### config.mk
export PLATFORM = ihp-sg13g2
export DESIGN_NAME = parity_serial_tx
export DESIGN_NICKNAME = d
export VERILOG_FILES = /design/src/rtl/parity_pkg.sv /design/src/rtl/parity_gen.sv /design/src/rtl/parity_serial_tx.sv
export SDC_FILE = /design/constraint.sdc
export NUM_CORES = 1
export LEC_CHECK = 0
export BUFFER_PORTS_ARGS = -buffer_cell sg13g2_buf_1
export CORE_AREA = 35 35 98 101
export CTS_CLUSTER_DIAMETER = 60
export DETAILED_ROUTE_END_ITERATION = 10
export DIE_AREA = 0 0 133 136
export PLACE_DENSITY = 0.63
export SYNTH_ARGS = -nofsm -noshare
export SYNTH_HDL_FRONTEND = slang
export SYNTH_HIERARCHICAL = 1
export SYNTH_SLANG_ARGS = --single-unit
### constraint.sdc
create_clock -name clk -period 1 [get_ports clk]
set_clock_uncertainty 0.05 [all_clocks]
set_input_delay 0.1 -clock clk [delete_from_list [all_inputs] [get_ports clk]]
set_output_delay 0.1 -clock clk [all_outputs]
set_load 0.005 [all_outputs]
### src/rtl/parity_pkg.sv
// Shared definitions for the parity-protected serial link.
// Holds the transmitter state encoding and the fixed line levels used by
// the frame format (start low, stop high, idle high).
package parity_pkg;

  typedef enum logic [2:0] {
    IDLE,
    START,
    DATA,
    PARITY,
    STOP
  } tx_state_t;

  localparam logic LINE_IDLE   = 1'b1;
  localparam logic START_LEVEL = 1'b0;
  localparam logic STOP_LEVEL  = 1'b1;

endpackage

### src/rtl/parity_gen.sv
// Combinational parity generator.
// With ODD_PARITY=0 the returned bit makes data plus parity bit hold an
// even number of ones. With ODD_PARITY=1 the count of ones is odd.
// Ports:
//   data  in  DATA_W  word to protect
//   pbit  out 1       parity bit for data
module parity_gen #(
  parameter int DATA_W     = 4,
  parameter bit ODD_PARITY = 1'b0
) (
  input  logic [DATA_W-1:0] data,
  output logic              pbit
);

  assign pbit = (^data) ^ ODD_PARITY;

endmodule

### src/rtl/parity_serial_tx.sv
// Serial frame transmitter for the parity-protected link.
// It accepts a word over a valid/ready handshake and latches the word
// together with its parity bit. It then sends the frame on tx_out:
//   start(0) | data bits LSB first | parity | stop(1)
// Each bit is held for CLKS_PER_BIT clocks.
// Ports:
//   clk         in   system clock, rising edge
//   rst         in   asynchronous active-high reset
//   data_in     in   word to transmit (DATA_W bits)
//   data_valid  in   producer offers data_in
//   data_ready  out  a word can be accepted this cycle
//   tx_out      out  serial line, idles high
//   busy        out  a frame is in progress
//   pbit_out    out  parity of the word being sent or last sent
//   done        out  one-cycle pulse at the end of the stop bit
// All outputs are registered.
module parity_serial_tx
  import parity_pkg::*;
#(
  parameter int DATA_W       = 4,
  parameter int CLKS_PER_BIT = 4,
  parameter bit ODD_PARITY   = 1'b0
) (
  input  logic              clk,
  input  logic              rst,
  input  logic [DATA_W-1:0] data_in,
  input  logic              data_valid,
  output logic              data_ready,
  output logic              tx_out,
  output logic              busy,
  output logic              pbit_out,
  output logic              done
);

  localparam int CW = (CLKS_PER_BIT > 1) ? $clog2(CLKS_PER_BIT) : 1;
  localparam int IW = (DATA_W > 1) ? $clog2(DATA_W) : 1;
  localparam logic [CW-1:0] CNT_LAST = CW'(CLKS_PER_BIT - 1);
  localparam logic [IW-1:0] IDX_LAST = IW'(DATA_W - 1);

  tx_state_t         state, state_n;
  logic [CW-1:0]     cnt, cnt_n;
  logic [IW-1:0]     bit_idx, idx_n;
  logic [DATA_W-1:0] shreg, shreg_n;
  logic [DATA_W-1:0] shreg_shift;
  logic              tx_n, busy_n, ready_n, done_n, pbit_n;
  logic              gen_pbit;
  logic              bit_end;

  parity_gen #(
    .DATA_W     (DATA_W),
    .ODD_PARITY (ODD_PARITY)
  ) u_parity_gen (
    .data (data_in),
    .pbit (gen_pbit)
  );

  // The latched word shifts right so the next data bit is always at index 0.
  // This avoids a variable bit select on the word.
  assign shreg_shift = shreg >> 1;
  assign bit_end     = (cnt == CNT_LAST);

  // The next output values are computed together with the next state.
  // This lets every output come from a flop and still change on the same
  // edge as the state.
  always_comb begin
    // NOTE: every signal assigned here gets a default first, so no path leaves it unassigned and no latch is inferred.
    state_n = state;
    cnt_n   = cnt;
    idx_n   = bit_idx;
    shreg_n = shreg;
    pbit_n  = pbit_out;
    tx_n    = tx_out;
    busy_n  = busy;
    ready_n = data_ready;
    done_n  = 1'b0;

    if (state != IDLE) begin
      cnt_n = bit_end ? '0 : cnt + 1'b1;
    end

    unique case (state)
      IDLE: begin
        if (data_valid && data_ready) begin
          state_n = START;
          shreg_n = data_in;
          pbit_n  = gen_pbit;
          tx_n    = START_LEVEL;
          busy_n  = 1'b1;
          ready_n = 1'b0;
          cnt_n   = '0;
          idx_n   = '0;
        end
      end
      START: begin
        if (bit_end) begin
          state_n = DATA;
          tx_n    = shreg[0];
        end
      end
      DATA: begin
        if (bit_end) begin
          if (bit_idx == IDX_LAST) begin
            state_n = PARITY;
            tx_n    = pbit_out;
            idx_n   = '0;
          end else begin
            idx_n   = bit_idx + 1'b1;
            shreg_n = shreg_shift;
            tx_n    = shreg_shift[0];
          end
        end
      end
      PARITY: begin
        if (bit_end) begin
          state_n = STOP;
          tx_n    = STOP_LEVEL;
        end
      end
      STOP: begin
        if (bit_end) begin
          state_n = IDLE;
          tx_n    = LINE_IDLE;
          busy_n  = 1'b0;
          ready_n = 1'b1;
          done_n  = 1'b1;
        end
      end
      default: begin
        state_n = IDLE;
        cnt_n   = '0;
        idx_n   = '0;
        tx_n    = LINE_IDLE;
        busy_n  = 1'b0;
        ready_n = 1'b1;
      end
    endcase
  end

  // NOTE: sequential state uses non-blocking assignments so every flop samples pre-edge values, independent of statement order.
  always_ff @(posedge clk or posedge rst) begin
    if (rst) begin
      state      <= IDLE;
      cnt        <= '0;
      bit_idx    <= '0;
      shreg      <= '0;
      pbit_out   <= 1'b0;
      tx_out     <= LINE_IDLE;
      busy       <= 1'b0;
      data_ready <= 1'b1;
      done       <= 1'b0;
    end else begin
      state      <= state_n;
      cnt        <= cnt_n;
      bit_idx    <= idx_n;
      shreg      <= shreg_n;
      pbit_out   <= pbit_n;
      tx_out     <= tx_n;
      busy       <= busy_n;
      data_ready <= ready_n;
      done       <= done_n;
    end
  end

endmodule

# Word-level counts from Yosys, hierarchy flattened
# Cells that the tools add are included.
[word_totals] wordCells=73 inputBits=7 reg_bits=16
[op_classes] n_addsub=2 n_mux=31 bitwise=2 reduce_logical=15 eq_ne=14
[op_table] cell="$mux W3" n=6
[op_table] cell="$pmux W3 S5" n=1
[op_table] cell="$ne A2 B2 Y1 const B" n=7
[op_table] cell="$mux W2" n=6
[op_table] cell="$mux W4" n=3
[op_table] cell="$mux W1" n=9
[op_table] cell="$pmux W4 S2" n=1
[op_table] cell="$reduce_and A4 Y1" n=2
[op_table] cell="$eq A3 B2 Y1 const B" n=2
[op_table] cell="$pmux W1 S3" n=2
[op_table] cell="$pmux W2 S3" n=1
[op_table] cell="$reduce_and A3 Y1" n=2
[op_table] cell="$reduce_and A6 Y1" n=1
[op_table] cell="$reduce_or A3 Y1" n=2
[op_table] cell="$add A2 B1 Y2 const B" n=2
[op_table] cell="$eq A2 B2 Y1 const B" n=2
[op_table] cell="$pmux W1 S4" n=1
[op_table] cell="$pmux W2 S2" n=1
[op_table] cell="$reduce_or A4 Y1" n=1
[op_table] cell="$reduce_xor A4 Y1" n=1
[op_table] cell="$eq A3 B1 Y1 const B" n=1
[op_table] cell="$eq A3 B3 Y1 const B" n=1
[op_table] cell="$logic_not A3 Y1" n=1
[op_table] cell="$reduce_bool A3 Y1" n=1
[op_table] cell="other kinds (6)" n=7

# Logic depth before layout (Yosys ltp)
# Gate-level depths: netlist of run 1.
[depth] depth_word=5 ltp_mapped=6 depth_no_buf=4

# By module
# Netlist of run 1, hierarchy kept.
[modules_own_cells] module="parity_serial_tx" instances=1 seq_area_each_um2=783.8 cells_each=92 area_per_inst_um2=1662.0
[modules_own_cells] module="parity_gen" instances=1 seq_area_each_um2=0.0 cells_each=3 area_per_inst_um2=43.5

# Worst setup path after synthesis of run 1
# Ideal clock, no wire load.
[synth_timing] path_type="register to register" startpoint="reg state[0]" endpoint="reg shreg[2]" slack_ns=0.036 path_stages_with_launch=7 t_required_ns=0.828 arrival_ns=0.792 setup_ns=0.122 path_cell_list="dfrbpq_1 -> buf_16 -> nor2_2 -> and2_2 -> buf_8 -> mux2_1 -> mux2_1"
[synth_via] elab_chain_len=3 elab_cells_between_ends=8 classes_between="eq/ne (4); mux (1); reduce/logical (3)"
[synth_lines] element="start, declared" line_no="parity_serial_tx.sv:40" source="tx_state_t state, state_n;"
[synth_lines] element="start signal, assigned" line_no="parity_serial_tx.sv:152" source="state <= state_n;"
[synth_lines] element="$eq A3 B2 Y1 or $logic_not A3 Y1 (tied branches)" line_no="parity_serial_tx.sv:81" source="unique case (state)"
[synth_lines] element="$ne A2 B2 Y1 (no line) or $reduce_bool A2 Y1 (tied branches)"
[synth_lines] element="$reduce_and A4 Y1 (no line)"
[synth_lines] element="end signal, assigned" line_no="parity_serial_tx.sv:155" source="shreg <= shreg_n;"
[synth_lines] element="end, declared" line_no="parity_serial_tx.sv:43" source="logic [DATA_W-1:0] shreg, shreg_n;"
# Parallel ways exist; a longest one is shown, timed or not.
# A chain may end at the register's enable or synchronous reset.

# Worst setup path after layout of run 1
# Ends and elaborated chain as after synthesis.

==> results.ini, run 1 <==
[placed_design]
io_buffer_count = 11
dp_hpwl_mm = 2.35
gp_congestion = 0.482

[clocking]
clk_pin_slew_ps = 50
clock-sinks = 16
hold_buffers = 0
cts_max_path_buffers = 2
clock-root-buffer = buf_2
clk_latency_ps = 180
cts_tree = done
htreeDepth = 2
cts_made_buffers = 5

[timing]
drv_fanout = 0
max_freq_mhz = 1070
slew_viol_final = 0
layout_min_cycle_time_ps = 939
max_slew.worst_pin.slew_ps = 153
setup_viol = 0
period_share_pct = 93.9
relSlewSlack_pct = 93.9
finalHoldViolCount = 0

[min_path]
hold_depth = 3
hp-start = data_valid
hold_path_class = in -> reg
min_to = data_ready

[pwr]
p_leak_uw = 0.131
irDropWorstVdd_v = 0.00675
power_uw = 2510
power_density_nw_per_um2 = 1350

[finish]
nFillCells = 219
drive_gt1_share_pct = 16.1
antenna_cells = 0
syn2layout_area_growth_pct = 8.62
post-route-util_pct = 48.7
fin_nets = 133

[logic_synthesis]
ys.flop_type = dfrbpq_1
synth_top_area_cell = dfrbpq_1
synth_top_area_share_pct = 46.0
syn_area_sq_um = 1710
avgSynthCellArea_sq_um = 18.0
synth_common_cells = 16 x dfrbpq_1, 9 x mux2_1, 9 x nand2_1, 9 x o21ai_1, 8 x inv_1
yosysWarningCount = 4
ys_seq_area_share_pct = 46.0
synth_nets = 102
synthCells = 95
synth-seq-cells = 16
netlist_top_cells_area = dfrbpq_1 46%, mux2_1 9.6%, o21ai_1 4.8%
ys_types = 27
yosysMostFrequentCell = dfrbpq_1

[global_routing]
grt_usage_pct = 2.32
antenna_found_initial = 0
overflow = 0
grt_pass1_wl_mm = 4.52
first_global_vias = 729
grt_max_degree = 9

[routing]
via_count = 722
final_antenna_net_count = 0
wire_per_inst_um = 23.4
via_per_inst = 5.82
drc = 0
drt-total-wl_mm = 2.90
dr.pass1.iters = 4
drt_iter0_markers = 15

[setup_path]
regToRegStartpoint = state[0]
critPathKind = reg -> reg
crit_path_frequent_cell = mux2_1
cp_top_family = multiplexers
startpoint_type = flop
slowest_delay_ps = 230
timing.rr.end = shreg[2]
arrival_ps = 950
crit_fanout = 7
cp-end-kind = flop
crit_chain = nor2_2, and2_2, mux2_1, mux2_1
path_buf_inv = 0
crit_slowest_cell = dfrbpq_2
critPathRequiredTime_ps = 1010
r2r_setup_slack_ps = 60
r2r_cells = 4

[run]
drv_cap = 0

[die]
dieHeight_um = 136
die_x_um = 133
start_util_pct = 44.8
dieArea_sq_um = 18100
taps = 0
io_pins = 12
core_area_sq_um = 3800
rows = 16

[run_status]
outcome = complete, no violations

==> registers in the layout, summed over array words and instances (netlist names), 2 cells and up <==
name	flops
state	3
bit_idx	2
cnt	2
shreg	4
==> worst reg2reg max path, stage delays in order, from the launching register on <==
cell	delay, ps
dfrbpq_2	230
nor2_2	100
and2_2	160
mux2_1	170
mux2_1	110
==> metrics by stage <==
step                TNS, ps  hold slack, ps  instances  instance area (sq um)  setup slack, ps
finish                    0            90.4        124                   1850             61.2
global route          -21.4            84.9        124                   1850            -11.7
CTS                       0            83.1        124                   1840             21.5
detailed placement    -17.6             257        118                   1790            -8.81
global placement          0             240        118                   1790             8.21
floorplan                 0             175         95                   1710             36.1
==> timing repair <==
item | 4_1_cts | 5_1_grt
pin swaps | 1 | 0
endpoints found under the setup margin | 3 | 6
gates resized for setup | 0 | 4
setup buffers | 1 | 0
gates cloned | 0 | 0
==> how the worst max path moves through the flow <==
stage | depth (start not counted) | startpoint | end
floorplan | 6 | state[0] | shreg[2]
global placement | 4 | bit_idx[1] | shreg[2]
detailed placement | 4 | bit_idx[1] | shreg[0]
CTS | 4 | state[0] | shreg[2]
global route | 5 | bit_idx[1] | shreg[0]
finish | 4 | state[0] | shreg[2]
==> placed cells by master (no fill, tap or decap) <==
cell type and n:
buf_1 25, dfrbpq_1 13, o21ai_1 9, mux2_1 9, buf_2 9, inv_1 8
nand2_1 8, nor2_1 4, a221oi_1 4, xnor2_1 4, nand3_1 4, nor2_2 3
dfrbpq_2 3, xor2_1 2, and3_1 2, nor3_1 2, a21o_1 2, a21oi_1 2
nand4_1 2, nor3_2 1, or2_2 1, and2_1 1, a22oi_1 1, nand2b_2 1
nand2_2 1, and2_2 1, or2_1 1, nor2b_1 1
==> layout make-up <==
cell class | instances | area, sq um | area share, %
clock buffer | 5 | 45.4 | 2.45
inverter | 8 | 43.5 | 2.35
multi-input combinational | 66 | 757 | 40.8
sequential | 16 | 789 | 42.6
timing repair buffer | 29 | 218 | 11.8
==> layer usage <==
metal / routed length, um / GRT usage, % / vias to the layer above
Metal1: - / - / 400
Metal2: 1650 / 5.73 / 314
Metal3: 1230 / 3.77 / 8
Metal4: 31 / 0 / 0
Metal5: 0 / 0 / -
==> power breakdown <==
group | switching, uW | internal (uW) | total [uW]
clock | 133 | 98.7 | 232
combinational | 452 | 472 | 924
sequential | 131 | 1220 | 1350
==> kinds of logic (layout without fill, tap and decap cells) <==
family / Yosys count / count (layout) / synth area share [%]
flip-flops: 16 / 16 / 46.0
XOR/XNOR: 6 / 6 / 5.11
AO/OA/AOI/OAI: 18 / 18 / 11.4
multiplexers: 9 / 9 / 9.57
AND/OR/NAND/NOR: 33 / 33 / 18.1
buffers and inverters: 13 / 42 / 9.89
Note: power is estimated with default switching activity, not from simulation.
==> run 2: changes to the inputs <==
Settings changed: ABC_AREA set to 1, CORE_AREA 35 35 98 101 to not set, CORE_MARGIN set to 35, CORE_UTILIZATION set to 40, DIE_AREA 0 0 133 136 to not set, PLACE_DENSITY 0.63 to 0.59.
==> run 2 against run 1 <==
Register-to-register slack hardly changed. Final area grew 2.0%. Clock-buffer cell count unchanged. Flip-flop and latch count unchanged. Setup slack got worse by 13 ps. Core utilization rose by 0.95 points. Sequential share of layout area fell by 0.91 points. Via count increased by 9.1%. Worst hold slack got worse by 21 ps. Non-clock buffer count fell by 3.
==> results.ini, run 2 <==
[logic_synthesis]
synth_top_area_share_pct = 48.8
synth_common_cells = 34 x nand2_1, 16 x dfrbpq_1, 16 x inv_1
netlist_top_cells_area = dfrbpq_1 49%, nand2_1 15%, inv_1 5.4%
ys.flop_type = dfrbpq_1
synth_nets = 123
synth_top_area_cell = dfrbpq_1
yosysMostFrequentCell = nand2_1
synthCells = 116
syn_area_sq_um = 1610
ys_seq_area_share_pct = 48.8
yosysWarningCount = 4
synth-seq-cells = 16
avgSynthCellArea_sq_um = 13.9
ys_types = 16

[global_routing]
first_global_vias = 800
overflow = 0
antenna_found_initial = 0
grt_max_degree = 9
grt_pass1_wl_mm = 4.48
grt_usage_pct = 2.29

[timing]
rsz0062_at_grt = yes
max_freq_mhz = 1050
drv_fanout = 0
slew_viol_final = 0
layout_min_cycle_time_ps = 952
setup_viol = 0
setup_ws_ps = 48.5
finalHoldViolCount = 0
max_slew.worst_pin.slew_ps = 230
relSlewSlack_pct = 90.8
period_share_pct = 95.2

[run_status]
outcome = complete, no violations

[run]
drv_cap = 0

[clocking]
cts_tree = done
hold_buffers = 0
htreeDepth = 2
cts_max_path_buffers = 2
clk_pin_slew_ps = 50
cts_made_buffers = 5
clk_latency_ps = 190
clock-sinks = 16
clock-root-buffer = buf_2

[finish]
final_cells = 147
fin_nets = 156
top_regs = shreg (4), state (3)
seq_area_sq_um = 787
largest_reg_flops = 4
largest_register = shreg
multiInputGateArea_sq_um = 744
antenna_cells = 0
final_common_cell = nand2_1
syn2layout_area_growth_pct = 17.5
nFillCells = 251
final_cell_mix = 33 x nand2_1, 24 x buf_1, 15 x inv_1, 14 x dfrbpq_1
drive_gt1_share_pct = 13.6

[placed_design]
gp_congestion = 0.469
dp_hpwl_mm = 2.26
dp_cells = 139
pre_cts_ws_ps = -24.8
io_buffer_count = 11

[routing]
wire_per_inst_um = 19.1
wl_metal2_mm = 1.49
drt_iter0_markers = 30
drc = 0
wl_metal4_um = 63
via_count = 788
via_per_inst = 5.36
wl_metal3_mm = 1.26
dr.pass1.iters = 4
final_antenna_net_count = 0
drt-total-wl_mm = 2.82

[die]
start_util_pct = 42.3
rows = 16
dieArea_sq_um = 17800
dieHeight_um = 133
core_area_sq_um = 3800
io_pins = 12
die_x_um = 133
taps = 0

[setup_path]
arrival_ps = 970
startpoint_type = flop
crit_slowest_cell = dfrbpq_2
cp-end-kind = flop
slowest_delay_ps = 210
crit_fanout = 5
critPathKind = reg -> reg
critPathRequiredTime_ps = 1020
crit_chain = nor2_2, nand2_1, buf_1, nand2_2, nand2_2, nand2_1, nand2_1
crit_path_frequent_cell = nand2_1

[pwr]
power_uw = 1100
irDropWorstVdd_v = 0.00308
power_density_nw_per_um2 = 584
p_leak_uw = 0.123

[min_path]
hold_path_class = in -> async

## run 2: cell types whose count changed after synthesis, sizes merged, moves of 2 or more
cell	delta
nor2b	+2
nor2	+2
and3	-2
a21o	-2
buf	-5
or2	-2
mux2	-9
nand2	+29
a21oi	+6
nor3	-3
nand3	+2
inv	+9
and2	-2
a221oi	-4
## run 2: final cells by class
cell class                 instances  share of cell area, %
sequential                        16                   41.7
timing repair buffer              26                   11.2
multi-input combinational         83                   39.4
inverter                          17                   5.28
clock buffer                       5                   2.40
## run 2: where the power goes
group | switching [uW] | internal, uW | total, uW
Clock | 136 | 98.6 | 235
Combinational | 21.0 | 14.0 | 35.0
Sequential | 0 | 833 | 833
## run 2: critical path, delay by kind of cell, from the launching register on
kind	cells	cell delay, ps
buf+inv	1	130
flops	1	210
simple gates	6	460
## run 2: metrics by stage
stage	TNS, ps	hold slack [ps]	area, sq um	util, %
global placement	0	229	1780	46.7
CTS	0	66.3	1830	48.1
global route	-136	56.1	1890	49.7
floorplan	0	205	1610	-
finish	0	69.7	1890	49.7
detailed placement	-52.4	231	1780	46.7
## run 2: what timing repair did
| item | 4_1_cts | 5_1_grt |
|---|---|---|
| resized for setup | 2 | 7 |
| setup endpoints to repair | 6 | 13 |
| setup buffers | 0 | 3 |
| pin swaps | 0 | 4 |
## run 2: final timing paths
| check | from | slack, ps | end | cells after the start |
|---|---|---|---|---|
| min in group clk | data_valid | 140 | data_ready | 4 |
| max | state[0] | 50 | shreg[2] | 7 |
| max reg2reg | state[0] | 50 | shreg[2] | 7 |
| max in group asynchronous | rst | 530 | data_ready | 3 |
| min | rst | 70 | state[2] | 2 |
| min reg2reg | shreg[3] | 240 | shreg[3] | 2 |
## run 2: cell families (layout without fill, tap and decap cells)
group	after synthesis	in the layout	share of synthesized area, %
flops	16	16	48.8
simple gates	61	61	30.7
compound gates	16	16	9.03
buf+inv	17	48	6.09
xor+xnor	6	6	5.42
## run 2: metal layers
metal | share of wire [%] | track usage, %
Metal2 | 53 | 5.81
Metal3 | 45 | 3.57
Metal4 | 2.2 | 0
Metal5 | 0 | 0
